==> config.mk <==
export PLATFORM = ihp-sg13g2
export DESIGN_NAME = lcd_ctrl
export DESIGN_NICKNAME = d
export VERILOG_FILES = /design/src/rtl/lcd_pkg.sv /design/src/rtl/lcd_ctrl.sv
export SDC_FILE = /design/constraint.sdc
export NUM_CORES = 1
export LEC_CHECK = 0
export ABC_CLOCK_PERIOD_IN_PS = 1350
export CAP_MARGIN = 20
export CELL_PAD_IN_SITES_DETAIL_PLACEMENT = 1
export CELL_PAD_IN_SITES_GLOBAL_PLACEMENT = 1
export CORE_AREA = 24 24 125 128
export CTS_BUF_LIST = sg13g2_buf_2
export DETAILED_ROUTE_END_ITERATION = 8
export DIE_AREA = 0 0 149 152
export DONT_BUFFER_PORTS = 1
export GPL_TIMING_DRIVEN = 0
export PLACE_DENSITY_LB_ADDON = 0.1
export SYNTH_ARGS = -nofsm -noshare
export SYNTH_HDL_FRONTEND = slang
export SYNTH_SLANG_ARGS = --single-unit
==> constraint.sdc <==
create_clock -name i_clk -period 1.35 [get_ports i_clk]
set_input_delay 0 -clock i_clk [delete_from_list [all_inputs] [get_ports i_clk]]
set_output_delay 0 -clock i_clk [all_outputs]
set_load 0.01 [all_outputs]
==> src/rtl/lcd_pkg.sv <==
// lcd_pkg: shared types, init ROM and helpers for the HD44780 write controller.
package lcd_pkg;
    typedef enum logic [2:0] {
        S_POWERUP,
        S_IDLE,
        S_SETUP,
        S_PULSE,
        S_HOLD,
        S_WAIT
    } lcd_state_e;

    localparam int LCD_INIT_LEN = 6;
    localparam int LCD_RS_BIT   = 8;
    localparam int LCD_DATA_MSB = 7;

    localparam logic [7:0] LCD_INIT_SEQ [LCD_INIT_LEN] = '{8'h38, 8'h38, 8'h38, 8'h0C, 8'h01, 8'h06};

    // Clear display and return home need the long execution wait
    function automatic logic is_long_cmd(input logic rs, input logic [7:0] b);
        return !rs && (b == 8'h01 || b == 8'h02 || b == 8'h03);
    endfunction
endpackage

==> src/rtl/lcd_ctrl.sv <==
// lcd_ctrl: HD44780 8-bit write-only bus driver with power-up init and a
// one-deep valid/ready request port; one down-counter times every phase.
module lcd_ctrl
    import lcd_pkg::*;
#(
    parameter int T_POWERUP = 2000000,
    parameter int T_SETUP   = 2,
    parameter int T_EN      = 12,
    parameter int T_HOLD    = 2,
    parameter int T_CMD     = 2500,
    parameter int T_CLEAR   = 82000
) (
    input  logic        i_clk,
    input  logic        i_rst,
    input  logic        i_wr_vld,
    input  logic [31:0] i_wr_data,
    output logic        o_wr_rdy,
    output logic        o_init_done,
    output logic        o_lcd_on,
    output logic        o_lcd_en,
    output logic        o_lcd_rs,
    output logic        o_lcd_rw,
    output logic [7:0]  o_lcd_data
);
    localparam int M1    = T_POWERUP > T_CLEAR ? T_POWERUP : T_CLEAR;
    localparam int M2    = T_CMD > T_EN ? T_CMD : T_EN;
    localparam int M3    = T_SETUP > T_HOLD ? T_SETUP : T_HOLD;
    localparam int M12   = M1 > M2 ? M1 : M2;
    localparam int T_MAX = M12 > M3 ? M12 : M3;
    localparam int CW    = $clog2(T_MAX + 1);
    localparam int IW    = $clog2(LCD_INIT_LEN);

    lcd_state_e    state_q, state_d;
    logic [CW-1:0] cnt_q, cnt_d;
    logic [IW-1:0] idx_q, idx_d;
    logic [7:0]    data_q, data_d;
    logic          rs_q, rs_d;
    logic          done_q, done_d;
    logic          en_q, rdy_q, on_q;
    logic          unused_bits;

    assign unused_bits = ^i_wr_data[31:LCD_RS_BIT+1];

    always_comb begin
        state_d = state_q;
        cnt_d   = cnt_q - CW'(1);
        idx_d   = idx_q;
        data_d  = data_q;
        rs_d    = rs_q;
        done_d  = done_q;
        case (state_q)
            S_POWERUP: if (cnt_q == '0) begin
                state_d = S_SETUP;
                cnt_d   = CW'(T_SETUP - 1);
                idx_d   = '0;
                data_d  = LCD_INIT_SEQ[0];
                rs_d    = 1'b0;
            end
            S_SETUP: if (cnt_q == '0) begin
                state_d = S_PULSE;
                cnt_d   = CW'(T_EN - 1);
            end
            S_PULSE: if (cnt_q == '0) begin
                state_d = S_HOLD;
                cnt_d   = CW'(T_HOLD - 1);
            end
            S_HOLD: if (cnt_q == '0) begin
                state_d = S_WAIT;
                cnt_d   = is_long_cmd(rs_q, data_q) ? CW'(T_CLEAR - 1) : CW'(T_CMD - 1);
            end
            S_WAIT: if (cnt_q == '0) begin
                if (!done_q && idx_q < IW'(LCD_INIT_LEN - 1)) begin
                    state_d = S_SETUP;
                    cnt_d   = CW'(T_SETUP - 1);
                    idx_d   = idx_q + IW'(1);
                    data_d  = LCD_INIT_SEQ[idx_q + IW'(1)];
                    rs_d    = 1'b0;
                end else begin
                    state_d = S_IDLE;
                    done_d  = 1'b1;
                end
            end
            S_IDLE: begin
                cnt_d = cnt_q;
                if (i_wr_vld && rdy_q) begin
                    state_d = S_SETUP;
                    cnt_d   = CW'(T_SETUP - 1);
                    data_d  = i_wr_data[LCD_DATA_MSB:0];
                    rs_d    = i_wr_data[LCD_RS_BIT];
                end
            end
            default: state_d = S_POWERUP;
        endcase
    end

    // Strobes are derived from the next state so they line up with it exactly
    always_ff @(posedge i_clk) begin
        if (i_rst) begin
            state_q <= S_POWERUP;
            cnt_q   <= CW'(T_POWERUP - 1);
            idx_q   <= '0;
            data_q  <= '0;
            rs_q    <= 1'b0;
            done_q  <= 1'b0;
            en_q    <= 1'b0;
            rdy_q   <= 1'b0;
            on_q    <= 1'b0;
        end else begin
            state_q <= state_d;
            cnt_q   <= cnt_d;
            idx_q   <= idx_d;
            data_q  <= data_d;
            rs_q    <= rs_d;
            done_q  <= done_d;
            en_q    <= state_d == S_PULSE;
            rdy_q   <= state_d == S_IDLE;
            on_q    <= 1'b1;
        end
    end

    assign o_wr_rdy    = rdy_q;
    assign o_init_done = done_q;
    assign o_lcd_on    = on_q;
    assign o_lcd_en    = en_q;
    assign o_lcd_rs    = rs_q;
    assign o_lcd_rw    = 1'b0;
    assign o_lcd_data  = data_q;
endmodule

-- Yosys cells after proc, flatten, opt, wreduce, memory -nomap -nowiden
Memories as Yosys holds them, arrays and structs flattened.
Cells that the tools add are included.
- input port bits: 35
- logic and storage cells: 78
- flip-flop bits (word level): 40
- memories: 1
- output and inout bits: 14
- memory bits (read-only): 64
- $lt $le $gt $ge: 2
- bitwise logic cells: 2
- multiplexer cells: 33
- reduce and logical (&&, ||, !) cells: 15
- $add $sub $neg: 2
- equal/unequal tests: 14
- memory list (name ; depth ; bits a word ; read ports ; clocked after memory_dff ; write ports ; RTL line ; source):
    (no name shown) ; 8 ; 8 ; 1 ; 0 ; 0 ; lcd_ctrl.sv:76 ; data_d = LCD_INIT_SEQ[idx_q + IW'(1)];
- operators by type and width (cell ; number):
    two-way mux 21 bit ; 6
    case mux 21 bit (5 select lines) ; 1
    two-way mux 8 bit ; 6
    two-way mux 3 bit ; 9
    case mux 8 bit (3 select lines) ; 1
    logical NOT 21 bit ; 1
    subtractor 21 x 1 -> 21 bit, second input constant ; 1
    case mux 3 bit (6 select lines) ; 1
    two-way mux 17 bit ; 1
    equality test 8 x 2 -> 1 bit, second input constant ; 2
    equality test 3 x 2 -> 1 bit, second input constant ; 3
    equality test 8 x 1 -> 1 bit, second input constant ; 1
    inequality test 2 bit, second input constant ; 4
    equality test 3 x 1 -> 1 bit, second input constant ; 2
    equality test 3 bit, second input constant ; 2
    case mux 3 bit (2 select lines) ; 1
    two-way mux 1 bit ; 5
    AND reduction 5 bit ; 1
    greater-or-equal comparator 4 bit, second input constant ; 1
    inverter 3 -> 4 bit ; 1
    AND reduction 4 bit ; 1
    adder 3 x 1 -> 3 bit, second input constant ; 1
    logical AND 1 bit ; 3
    logical NOT 3 bit ; 1
    other kinds (10) ; 12

-- Longest topological paths before layout
Gate-level depths: netlist of run 1.
- word-level depth: 8
- mapped depth: 9

-- Worst setup path before layout of run 1
Ideal clock, no wire load.
- path kind: register to register
- start: reg cnt_q[9]
- end: reg data_q[3] (netlist: o_lcd_data[3])
- stages on the path, launching flop included: 9
- setup time: 0.117 ns
- data required time: 1.233 ns
- setup slack: -0.104 ns
- period minus slack after synthesis: 1.454 ns
- data arrival time: 1.337 ns
- cells stage by stage: dfrbpq_1 -> or4_1 -> or3_1 -> buf_4 -> or2_1 -> buf_4 -> o21ai_1 -> mux2_2 -> and2_1
- cells in the longest elaborated chain, start to end: 3
- elaborated cells between the ends (all ways): 4
- ends and longest elaborated chain (item ; RTL line ; source):
    start, declared ; lcd_ctrl.sv:34 ; logic [CW-1:0] cnt_q, cnt_d;
    start signal, assigned ; lcd_ctrl.sv:100 ; cnt_q <= CW'(T_POWERUP - 1);
    start signal, assigned ; lcd_ctrl.sv:110 ; cnt_q <= cnt_d;
    logical NOT 21 bit (*) ; lcd_ctrl.sv:52, lcd_ctrl.sv:71 ;
    inequality test 2 bit (no source line) ; -- ;
    AND reduction 5 bit (no source line) (*) ; -- ;
    end signal, assigned ; lcd_ctrl.sv:112 ; data_q <= data_d;
    end, declared ; lcd_ctrl.sv:36 ; logic [7:0] data_q, data_d;
Mark *: on every way between the ends. The rest lies on a longest branch, timed or not.
A chain may end at the register's enable or synchronous reset.

-- Final worst setup path of run 1
- start: reg cnt_q[6]
- end: reg cnt_q[5]
- cells in the longest elaborated chain, start to end: 3
- elaborated cells between the ends (all ways): 6
- ends and longest elaborated chain (item ; RTL line ; source):
    logical NOT 21 bit (*) ; -- ;
    two-way mux 21 bit, on equally long branches ; -- ;
    case mux 21 bit (5 select lines) (*) ; lcd_ctrl.sv:51 ; case (state_q)
Marks and branches as above.

==> impl_metrics.env, run 1 <==
export IMPL_critPathRequiredTime_ns=1.49
export IMPL_die_y_um=152
export IMPL_worstSetupEndpointType="flop"
export IMPL_wirelength_metal2_um=7517
export IMPL_grt_ovfl_total=0
export IMPL_fin_crit_ns=1.681
export IMPL_drv_fanout=0
export IMPL_rsz0062_at_grt="true"
export IMPL_finalCritPeriodShare_pct=124.5
export IMPL_tns_ns=-8.216
export IMPL_skew_ns=0.02346
export IMPL_drt_total_wl_um=15410
export IMPL_ys_ff_latch=40
export IMPL_drt_initial_drc_count=312
export IMPL_final_area_sq_mm=0.006383
export IMPL_synth_compound_area_share_pct=16.92
export IMPL_clkSlewWorstSetupHoldPaths_ns=0.09
export IMPL_grt_max_degree=9
export IMPL_drv_slew=0
export IMPL_tightest_slew_ns=0.2818
export IMPL_dr_total_vias=3012
export IMPL_antennaDiodeCount=0
export IMPL_total_power_mw=2.190
export IMPL_cp_arrival_ns=1.82
export IMPL_dr_wl_metal4_um=1719
export IMPL_finalCoreUtilization_pct=64.43
export IMPL_path_class="flop to flop"
export IMPL_drive_gt1_share_pct=27.51
export IMPL_hp_class="input pin to flop"
export IMPL_max_slew_margin_rel_pct=88.76
export IMPL_syn_avg_cell_area_sq_um=14.96
export IMPL_leakage_nw=207.2
export IMPL_grt_usage_pct=8.400
export IMPL_fin_nets=488
export IMPL_cts_buffer_depth=2
export IMPL_grt_pass1_wl_um=21120
export IMPL_yosysWarnings=1
export IMPL_clock_sinks=40
export IMPL_outcome="finished with violations"
export IMPL_reg2reg_slack_ns=-0.33
export IMPL_fp_row_count=26
export IMPL_power_density_mw_per_mm2=343.1
export IMPL_synth_seq_area_share_pct=43.96
export IMPL_io_buffer_count=0
export IMPL_pin_count=49
export IMPL_gp_congestion=0.4996
export IMPL_clock_latency_ns=0.28
export IMPL_synthCells=298
export IMPL_metal3WireLength_um=6137
export IMPL_fmax_ghz=0.5949
export IMPL_synth_xor_area_share_pct=0.9769
export IMPL_dpl_cell_area_sq_mm=0.004861
export IMPL_synth_simple_gate_area_share_pct=30.00
export IMPL_syn_cell_area_sq_mm=0.004458
export IMPL_cts_root_buf="buf_2"
export IMPL_cts_htree_levels=3
export IMPL_whs_ns=0.05653
export IMPL_antenna_found_initial=0
export IMPL_drc=0
export IMPL_setup_ws_ns=-0.3309
export IMPL_synth_area_leader_cell="dfrbpq_1"
export IMPL_drt_first_pass_iters=5
export IMPL_dieWidth_um=149
export IMPL_hpwl_um=8254
export IMPL_yosysTopAreaCellShare_pct=43.96
export IMPL_crit_fanout=4
export IMPL_maxCapViolations=0
export IMPL_setup_violations=38
export IMPL_synthMuxAreaShare_pct=2.117
export IMPL_cts_tree="built"
export IMPL_synth_comb_area_leader="simple AND/OR/NAND/NOR gates"
export IMPL_wl_per_cell_um=33.66
export IMPL_start_util_pct=45.00
export IMPL_peakVddDrop_v=0.003733
export IMPL_postRouteAntennaNets=0
export IMPL_viasPerCell=6.576
export IMPL_first_global_vias=2890
export IMPL_hold_viol=0
export IMPL_synth_area_leaders="dfrbpq_1 (44%), o21ai_1 (6.1%), a21oi_1 (5.3%)"
export IMPL_cts_made_buffers=9
export IMPL_die_area_sq_mm=0.02265
export IMPL_violations="negative setup slack"
export IMPL_core_area_sq_mm=0.009907
export IMPL_tap_cells=0
export IMPL_syn_to_final_growth_pct=43.18
export IMPL_synth_distinct_cells=35
export IMPL_critPathLaunchType="flop"
final cells by class:
class / count / area, sq um
Buffer: 17 / 246.8
Clock buffer: 16 / 145.2
Fill cell: 677 / 3524
Inverter: 9 / 50.80
Multi-Input combinational cell: 229 / 2429
Sequential cell: 40 / 1985
Tie cell: 41 / 297.6
Timing Repair Buffer: 106 / 1228
cells in the mapped netlist:
cell / instances
mux2_2: 2
nor2_1: 26
nand2b_1: 5
or2_1: 7
a221oi_1: 5
or3_1: 2
tiehi: 1
nor2b_1: 9
xor2_1: 1
nor4_2: 3
inv_1: 9
buf_4: 7
nand3_1: 22
and4_1: 2
nor2b_2: 1
or4_1: 4
nor2_2: 1
and3_1: 5
xnor2_1: 2
nor3_1: 14
a22oi_1: 9
mux2_1: 3
dfrbpq_1: 40
tielo: 1
a21o_1: 6
buf_8: 1
nand4_1: 1
a21oi_1: 26
nand2_2: 1
nor4_1: 6
buf_1: 9
and2_1: 10
dlygate4sd2_1: 1
nand2_1: 26
o21ai_1: 30
per-stage QoR:
step | instances | setup slack (ns)
floorplan | 337 | -0.06724
global placement | 337 | -0.4242
detailed placement | 353 | -0.5359
CTS | 438 | -0.1234
global route | 458 | -0.3673
finish | 458 | -0.3309
critical path, cell delays in order, from the launching register on:
cell      delay, ns
dfrbpq_2       0.22
nor4_2         0.25
nand3_1        0.21
buf_2          0.14
buf_4          0.09
nor4_2         0.18
buf_4          0.17
or2_2          0.12
buf_1          0.10
a21oi_2        0.03
o21ai_1        0.04
power breakdown:
part / internal (mW) / switching, mW
combinational: 0.0316 / 0.0523
clock: 0.230 / 0.323
sequential: 1.55 / 0.00709
cell usage in the layout (no fill, tap or decap), types with 3 or more instances in the layout:
| master | count |
|---|---|
| nor2b_2 | 3 |
| and3_1 | 4 |
| nand2_1 | 22 |
| dlygate4sd3_1 | 8 |
| or2_1 | 6 |
| dfrbpq_1 | 26 |
| mux2_1 | 3 |
| buf_4 | 9 |
| a21oi_1 | 16 |
| nand3_1 | 22 |
| a21o_1 | 5 |
| nand2b_1 | 3 |
| nand2_2 | 5 |
| nor2_1 | 16 |
| or4_1 | 4 |
| buf_16 | 3 |
| buf_2 | 32 |
| inv_1 | 8 |
| buf_1 | 68 |
| nor2_2 | 11 |
| nor4_2 | 6 |
| and2_1 | 10 |
| buf_8 | 18 |
| dfrbpq_2 | 14 |
| a221oi_1 | 5 |
| o21ai_1 | 30 |
| a21oi_2 | 10 |
| nor4_1 | 3 |
| a22oi_1 | 9 |
| tiehi | 40 |
| nor3_2 | 5 |
| nor3_1 | 9 |
| nor2b_1 | 7 |
routing by layer:
layer,track usage (%),vias up,share of wire [%]
Metal5,0,-,0.25
Metal1,-,1365,-
Metal4,0.4544,4,11
Metal3,12.51,203,40
Metal2,21.55,1440,49
cell families (layout without fill, tap and decap cells):
kind of cell / after synthesis / in the layout
simple gates: 145 / 145
compound gates: 76 / 76
flops: 40 / 40
buf+inv: 27 / 148
mux: 5 / 5
xor+xnor: 3 / 3
other cells: 2 / 41
registers in the layout, summed over array words and instances, names as in the netlist:
signal       flops
o_lcd_on         1
o_lcd_en         1
state_q          3
o_lcd_data       8
o_wr_rdy         1
cnt_q           21
idx_q            3
o_init_done      1
o_lcd_rs         1
timing repair:
item	4_1_cts	5_1_grt
endpoints found under the hold margin	8	0
setup endpoints to repair	38	38
pin swaps	38	24
hold buffers	8	0
resized for setup	82	34
setup buffers	65	24
final timing paths:
kind	depth (start not counted)	to	from
setup reg to reg	10	cnt_q[5]	cnt_q[6]
hold / removal	4	o_lcd_data[0]	i_wr_data[0]
setup / recovery	10	cnt_q[5]	cnt_q[6]
hold reg to reg	2	cnt_q[15]	cnt_q[15]
Note: power is estimated with default switching activity, not from simulation.
==> run 2, diff against run 1 <==
--- a/config.mk
+++ b/config.mk
@@ -14,7 +14,7 @@
 export DETAILED_ROUTE_END_ITERATION = 8
 export DIE_AREA = 0 0 149 152
 export DONT_BUFFER_PORTS = 1
-export GPL_TIMING_DRIVEN = 0
+export GPL_TIMING_DRIVEN = 1
 export PLACE_DENSITY_LB_ADDON = 0.1
 export SYNTH_ARGS = -nofsm -noshare
 export SYNTH_HDL_FRONTEND = slang
==> run 2 against run 1 <==
- the run ends with negative hold slack, negative setup slack unresolved
- clock skew decreased by 0.0046 ns
- clock-buffer cell count is the same
- final cell count decreased by 7.9%
- total power shrank 3.5%
- die area unchanged
- fmax rose by 17%
- critical path depth is 1 lower
- via count is 17% lower
- critical endpoint is now cnt_q[10]
- largest power group unchanged
- highest routed layer is now Metal4
==> impl_metrics.env, run 2 (synthesis gave the netlist of run 1 again) <==
export IMPL_pin_count=49
export IMPL_drive_gt1_share_pct=16.11
export IMPL_clock_latency_ns=0.27
export IMPL_die_area_sq_mm=0.02265
export IMPL_wl_per_cell_um=26.16
export IMPL_dr_total_vias=2499
export IMPL_max_flop_register="cnt_q"
export IMPL_dr_wl_metal4_um=414
export IMPL_io_buffer_count=0
export IMPL_grt_max_degree=28
export IMPL_tightest_slew_ns=0.2180
export IMPL_fp_row_count=26
export IMPL_rsz0062_at_grt="true"
export IMPL_cp_arrival_ns=1.58
export IMPL_layout_cells_non_filler=422
export IMPL_clock_sinks=40
export IMPL_die_y_um=152
export IMPL_violations="negative hold slack, negative setup slack"
export IMPL_worstSetupEndpointType="flop"
export IMPL_antennaDiodeCount=0
export IMPL_gp_congestion=0.5010
export IMPL_peakVddDrop_v=0.004077
export IMPL_drt_first_pass_iters=4
export IMPL_total_power_mw=2.112
export IMPL_setup_violations=34
export IMPL_critPathRequiredTime_ns=1.49
export IMPL_grt_pass1_wl_um=16870
export IMPL_viasPerCell=5.922
export IMPL_final_common_cell="buf_1"
export IMPL_fin_nets=452
export IMPL_dieWidth_um=149
export IMPL_grt_usage_pct=6.663
export IMPL_skew_ns=0.01886
export IMPL_max_slew_margin_rel_pct=91.31
export IMPL_postRouteAntennaNets=0
export IMPL_wirelength_metal2_um=5687
export IMPL_path_class="flop to flop"
export IMPL_maxCapViolations=0
export IMPL_outcome="finished with violations"
export IMPL_hold_viol=30
export IMPL_drv_fanout=0
export IMPL_drt_total_wl_um=11040
export IMPL_critPathLaunchType="flop"
export IMPL_syn_to_final_growth_pct=24.99
export IMPL_slowest_delay_ns=0.22
export IMPL_finalCritPeriodShare_pct=106.6
export IMPL_fmax_ghz=0.6947
export IMPL_first_global_vias=2639
export IMPL_power_density_mw_per_mm2=379.1
export IMPL_cts_htree_levels=3
export IMPL_crit_fanout=7
export IMPL_largest_reg_flops=21
export IMPL_top_layer="Metal4"
export IMPL_start_util_pct=45.00
export IMPL_hp_class="input pin to flop"
export IMPL_whs_ns=-0.2126
export IMPL_fin_crit_ns=1.439
export IMPL_setup_ws_ns=-0.08948
export IMPL_tns_ns=-1.258
export IMPL_cts_buffer_depth=2
export IMPL_final_cell_mix="buf_1 (64), tiehi (40), dfrbpq_1 (37), o21ai_1 (30), buf_2 (28)"
export IMPL_core_area_sq_mm=0.009907
export IMPL_clkSlewWorstSetupHoldPaths_ns=0.07
export IMPL_cts_root_buf="buf_2"
export IMPL_cp_cell_sequence="nor4_2 -> nand3_1 -> buf_1 -> or2_1 -> buf_1 -> buf_8 -> o21ai_1 -> nor2b_2 -> o21ai_1"
export IMPL_cts_tree="built"
export IMPL_leakage_nw=248.6
export IMPL_tap_cells=0
export IMPL_drc=0
export IMPL_antenna_found_initial=0
export IMPL_dp_cells=381
export IMPL_cts_made_buffers=9
export IMPL_grt_ovfl_total=0
export IMPL_drt_initial_drc_count=134
export IMPL_drv_slew=0
export IMPL_cp_slowest_cell="nor4_2"
export IMPL_metal3WireLength_um=4938
export IMPL_hpwl_um=8253
run 2: cell count changes in the layout (fill, tap and decap cells not counted), sizes merged:
cell,delta
buf,-30
dlygate4sd3,-5
dlygate4sd2,-1
run 2: layout make-up:
cell class	count	area, sq um
timing repair buffer	87	783.8
multi-input combinational	229	2332
clock buffer	16	145.2
fill	731	4335
tie	41	297.6
sequential	40	1965
inverter	9	48.99
run 2: routing by layer:
layer	up-vias	global-route usage, %
Metal1	1290	-
Metal2	1150	15.63
Metal3	59	11.31
Metal4	0	0.07902
Metal5	-	0
run 2: worst paths after layout:
path / depth (start not counted) / slack (ns) / from / to
setup / recovery: 9 / -0.09 / cnt_q[3] / cnt_q[10]
hold / removal: 1 / -0.21 / i_rst / o_lcd_data[1]
setup reg to reg: 9 / -0.09 / cnt_q[3] / cnt_q[10]
hold reg to reg: 2 / 0.30 / cnt_q[16] / cnt_q[16]
run 2: repair_timing:
action / 4_1_cts / 5_1_grt
resized for setup: 14 / 23
hold buffers: 2 / 1
pin swaps: 16 / 21
setup buffers: 8 / 15
cloned: 0 / 0
endpoints found under the hold margin: 31 / 32
setup endpoints to repair: 26 / 38
run 2: stage by stage:
step                setup WS [ns]  util, %  hold WS (ns)  area, sq um
global placement          -0.1038    50.86       0.07403         5039
detailed placement        -0.1518    50.86       0.07889         5039
floorplan                -0.06724        -        0.1139         4745
CTS                      -0.04229    53.97       -0.2071         5347
global route              -0.2416    56.25       -0.2513         5572
finish                   -0.08948    56.25       -0.2126         5572
run 2: worst max-delay path: cells and delay by family, from the launching register on:
kind	cells	cell delay [ns]
buf+inv	3	0.29
compound gates	2	0.20
flops	1	0.20
simple gates	4	0.64
run 2: power breakdown:
group	internal [mW]	total, mW	switching, mW
clock network	0.229	0.509	0.279
logic	0.0187	0.0535	0.0348
registers	1.55	1.55	0.00326
total	1.80	2.11	0.317
==> run 3, diff against run 2 <==
==> config.mk (replaced) <==
export PLATFORM = ihp-sg13g2
export DESIGN_NAME = lcd_ctrl
export DESIGN_NICKNAME = d
export VERILOG_FILES = /design/src/rtl/lcd_pkg.sv /design/src/rtl/lcd_ctrl.sv
export SDC_FILE = /design/constraint.sdc
export NUM_CORES = 1
export LEC_CHECK = 0
export ABC_CLOCK_PERIOD_IN_PS = 1350
export CAP_MARGIN = 20
export CORE_AREA = 24 24 113 116
export CTS_BUF_LIST = sg13g2_buf_2
export DETAILED_ROUTE_END_ITERATION = 8
export DIE_AREA = 0 0 137 140
export DONT_BUFFER_PORTS = 1
export GPL_TIMING_DRIVEN = 1
export PLACE_DENSITY = 0.78
export SYNTH_ARGS = -nofsm -noshare
export SYNTH_HDL_FRONTEND = slang
export SYNTH_SLANG_ARGS = --single-unit
==> run 3 against run 2 <==
- the run still ends with negative hold slack, negative setup slack unresolved
- highest routed layer is now Metal5
- critical endpoint is now cnt_q[16]
- hold slack got worse by 0.010 ns
- clock skew is 0.0018 ns lower
- largest power group unchanged
- first-iteration DRC count increased by 57%
- total power shrank 0.54%
- global-route usage increased by 0.095 points
- die area decreased by 15%
- sequential power barely moved
- register-to-register slack improved by 0.04 ns
- design area down 1.5%
- clock-buffer cell count shrank 1
==> impl_metrics.env, run 3 (synthesis gave the netlist of run 1 again) <==
export IMPL_tap_cells=0
export IMPL_syn_to_final_growth_pct=23.08
export IMPL_viasPerCell=5.918
export IMPL_wl_per_cell_um=23.08
export IMPL_antenna_found_initial=0
export IMPL_leakage_nw=162.3
export IMPL_tightest_slew_ns=0.2063
export IMPL_whs_path_depth=1
export IMPL_grt_max_degree=28
export IMPL_dr_wl_metal4_um=459
export IMPL_grt_pass1_wl_um=14980
export IMPL_reg2reg_slack_ns=-0.05
export IMPL_violations="negative hold slack, negative setup slack"
export IMPL_drv_slew=0
export IMPL_grt_usage_pct=6.758
export IMPL_drt_first_pass_iters=4
export IMPL_core_area_sq_mm=0.007720
export IMPL_reg2reg_to="cnt_q[16]"
export IMPL_clkSlewWorstSetupHoldPaths_ns=0.08
export IMPL_dpl_cell_area_sq_mm=0.005040
export IMPL_outcome="finished with violations"
export IMPL_largest_reg_flops=21
export IMPL_fin_nets=444
export IMPL_cp_arrival_ns=1.53
export IMPL_worstSetupEndpointType="flop"
export IMPL_first_global_vias=2362
export IMPL_crit_start="cnt_q[10]"
export IMPL_finalCritPeriodShare_pct=103.8
export IMPL_r2r_start="cnt_q[10]"
export IMPL_max_slew_margin_rel_pct=91.77
export IMPL_fmax_ghz=0.7139
export IMPL_path_class="flop to flop"
export IMPL_drt_total_wl_um=9534
export IMPL_metal3WireLength_um=4157
export IMPL_gp_congestion=0.5034
export IMPL_pin_count=49
export IMPL_final_cell_mix="buf_1 (55), tiehi (40), dfrbpq_1 (37), o21ai_1 (30), buf_2 (29)"
export IMPL_antennaDiodeCount=0
export IMPL_grt_ovfl_total=0
export IMPL_critPathLaunchType="flop"
export IMPL_setup_violations=28
export IMPL_finalCoreUtilization_pct=71.07
export IMPL_cts_root_buf="buf_2"
export IMPL_wirelength_metal2_um=4915
export IMPL_io_buffer_count=0
export IMPL_dieWidth_um=137
export IMPL_power_density_mw_per_mm2=382.9
export IMPL_max_flop_register="cnt_q"
export IMPL_whs_ns=-0.2227
export IMPL_drv_fanout=0
export IMPL_fp_row_count=23
export IMPL_maxCapViolations=0
export IMPL_peakVddDrop_v=0.003632
export IMPL_final_common_cell="buf_1"
export IMPL_drt_initial_drc_count=210
export IMPL_setup_ws_ns=-0.05074
export IMPL_tns_ns=-0.7771
export IMPL_start_util_pct=57.74
export IMPL_cts_tree="built"
export IMPL_final_area_sq_mm=0.005487
export IMPL_min_to="idx_q[1]"
export IMPL_hpwl_um=7029
export IMPL_hold_start="i_rst"
export IMPL_drive_gt1_share_pct=15.50
export IMPL_clock_sinks=40
export IMPL_cts_buffer_depth=2
export IMPL_crit_fanout=6
export IMPL_critPathRequiredTime_ns=1.48
export IMPL_die_area_sq_mm=0.01918
export IMPL_hold_viol=30
export IMPL_postRouteAntennaNets=0
export IMPL_clock_latency_ns=0.26
export IMPL_cts_htree_levels=3
export IMPL_dr_total_vias=2444
export IMPL_fin_crit_ns=1.401
export IMPL_cts_made_buffers=9
export IMPL_reg2reg_depth=8
export IMPL_skew_ns=0.01704
export IMPL_drc=0
export IMPL_rsz0062_at_grt="true"
export IMPL_fillerInstances=392
export IMPL_die_y_um=140
export IMPL_hp_class="input pin to flop"
## run 3: layer usage
metal,track usage (%),vias up,part of all wire [%]
Metal3,10.27,85,44
Metal4,0.09497,2,4.8
Metal5,0,-,0.021
Metal2,17.59,1086,52
Metal1,-,1271,-
## run 3: power by group
part / switching [mW] / internal (mW) / total (mW)
clock: 0.285 / 0.216 / 0.501
sequential: 0.00344 / 1.55 / 1.55
combinational: 0.0329 / 0.0177 / 0.0506
total: 0.322 / 1.78 / 2.10
## run 3: repair_timing
action,in CTS,in global routing
setup buffers,6,7
endpoints found under the hold margin,33,32
setup endpoints to repair,21,37
pin swaps,12,17
hold buffers,2,1
resized for setup,4,29
gates cloned,0,0
## run 3: worst max path at each step
stage	endpoint	cells past startpoint
2_1_floorplan	o_lcd_data[3]	8
3_3_place_gp	cnt_q[16]	8
3_5_place_dp	cnt_q[16]	8
4_1_cts	o_lcd_rs	8
5_1_grt	cnt_q[13]	7
6_report	cnt_q[16]	8
## run 3: through the flow
stage / worst slack, ns / power (mW) / std cells
2_1_floorplan: -0.06724 / 1.618 / 337
3_3_place_gp: -0.03033 / 1.620 / 382
3_5_place_dp: -0.02894 / 1.620 / 382
4_1_cts: -0.01241 / 2.106 / 405
5_1_grt: -0.1355 / 2.168 / 413
6_report: -0.05074 / 2.101 / 413
## run 3: worst max-delay path, cell delays in order, from the launching register on
cell	delay, ns
dfrbpq_2	0.21
or4_1	0.23
or3_1	0.20
buf_2	0.10
nor2_2	0.12
buf_8	0.12
and3_2	0.16
a21oi_1	0.05
o21ai_1	0.08
## run 3: cell type report
cell class	count	area [sq um]	area share [%]
multi-input cells	229	2317	42.23
flip-flops and latches	40	1965	35.81
repair buffers	79	722.1	13.16
tie cells	41	297.6	5.423
clock buffers	15	136.1	2.480
inverters	9	48.99	0.8929
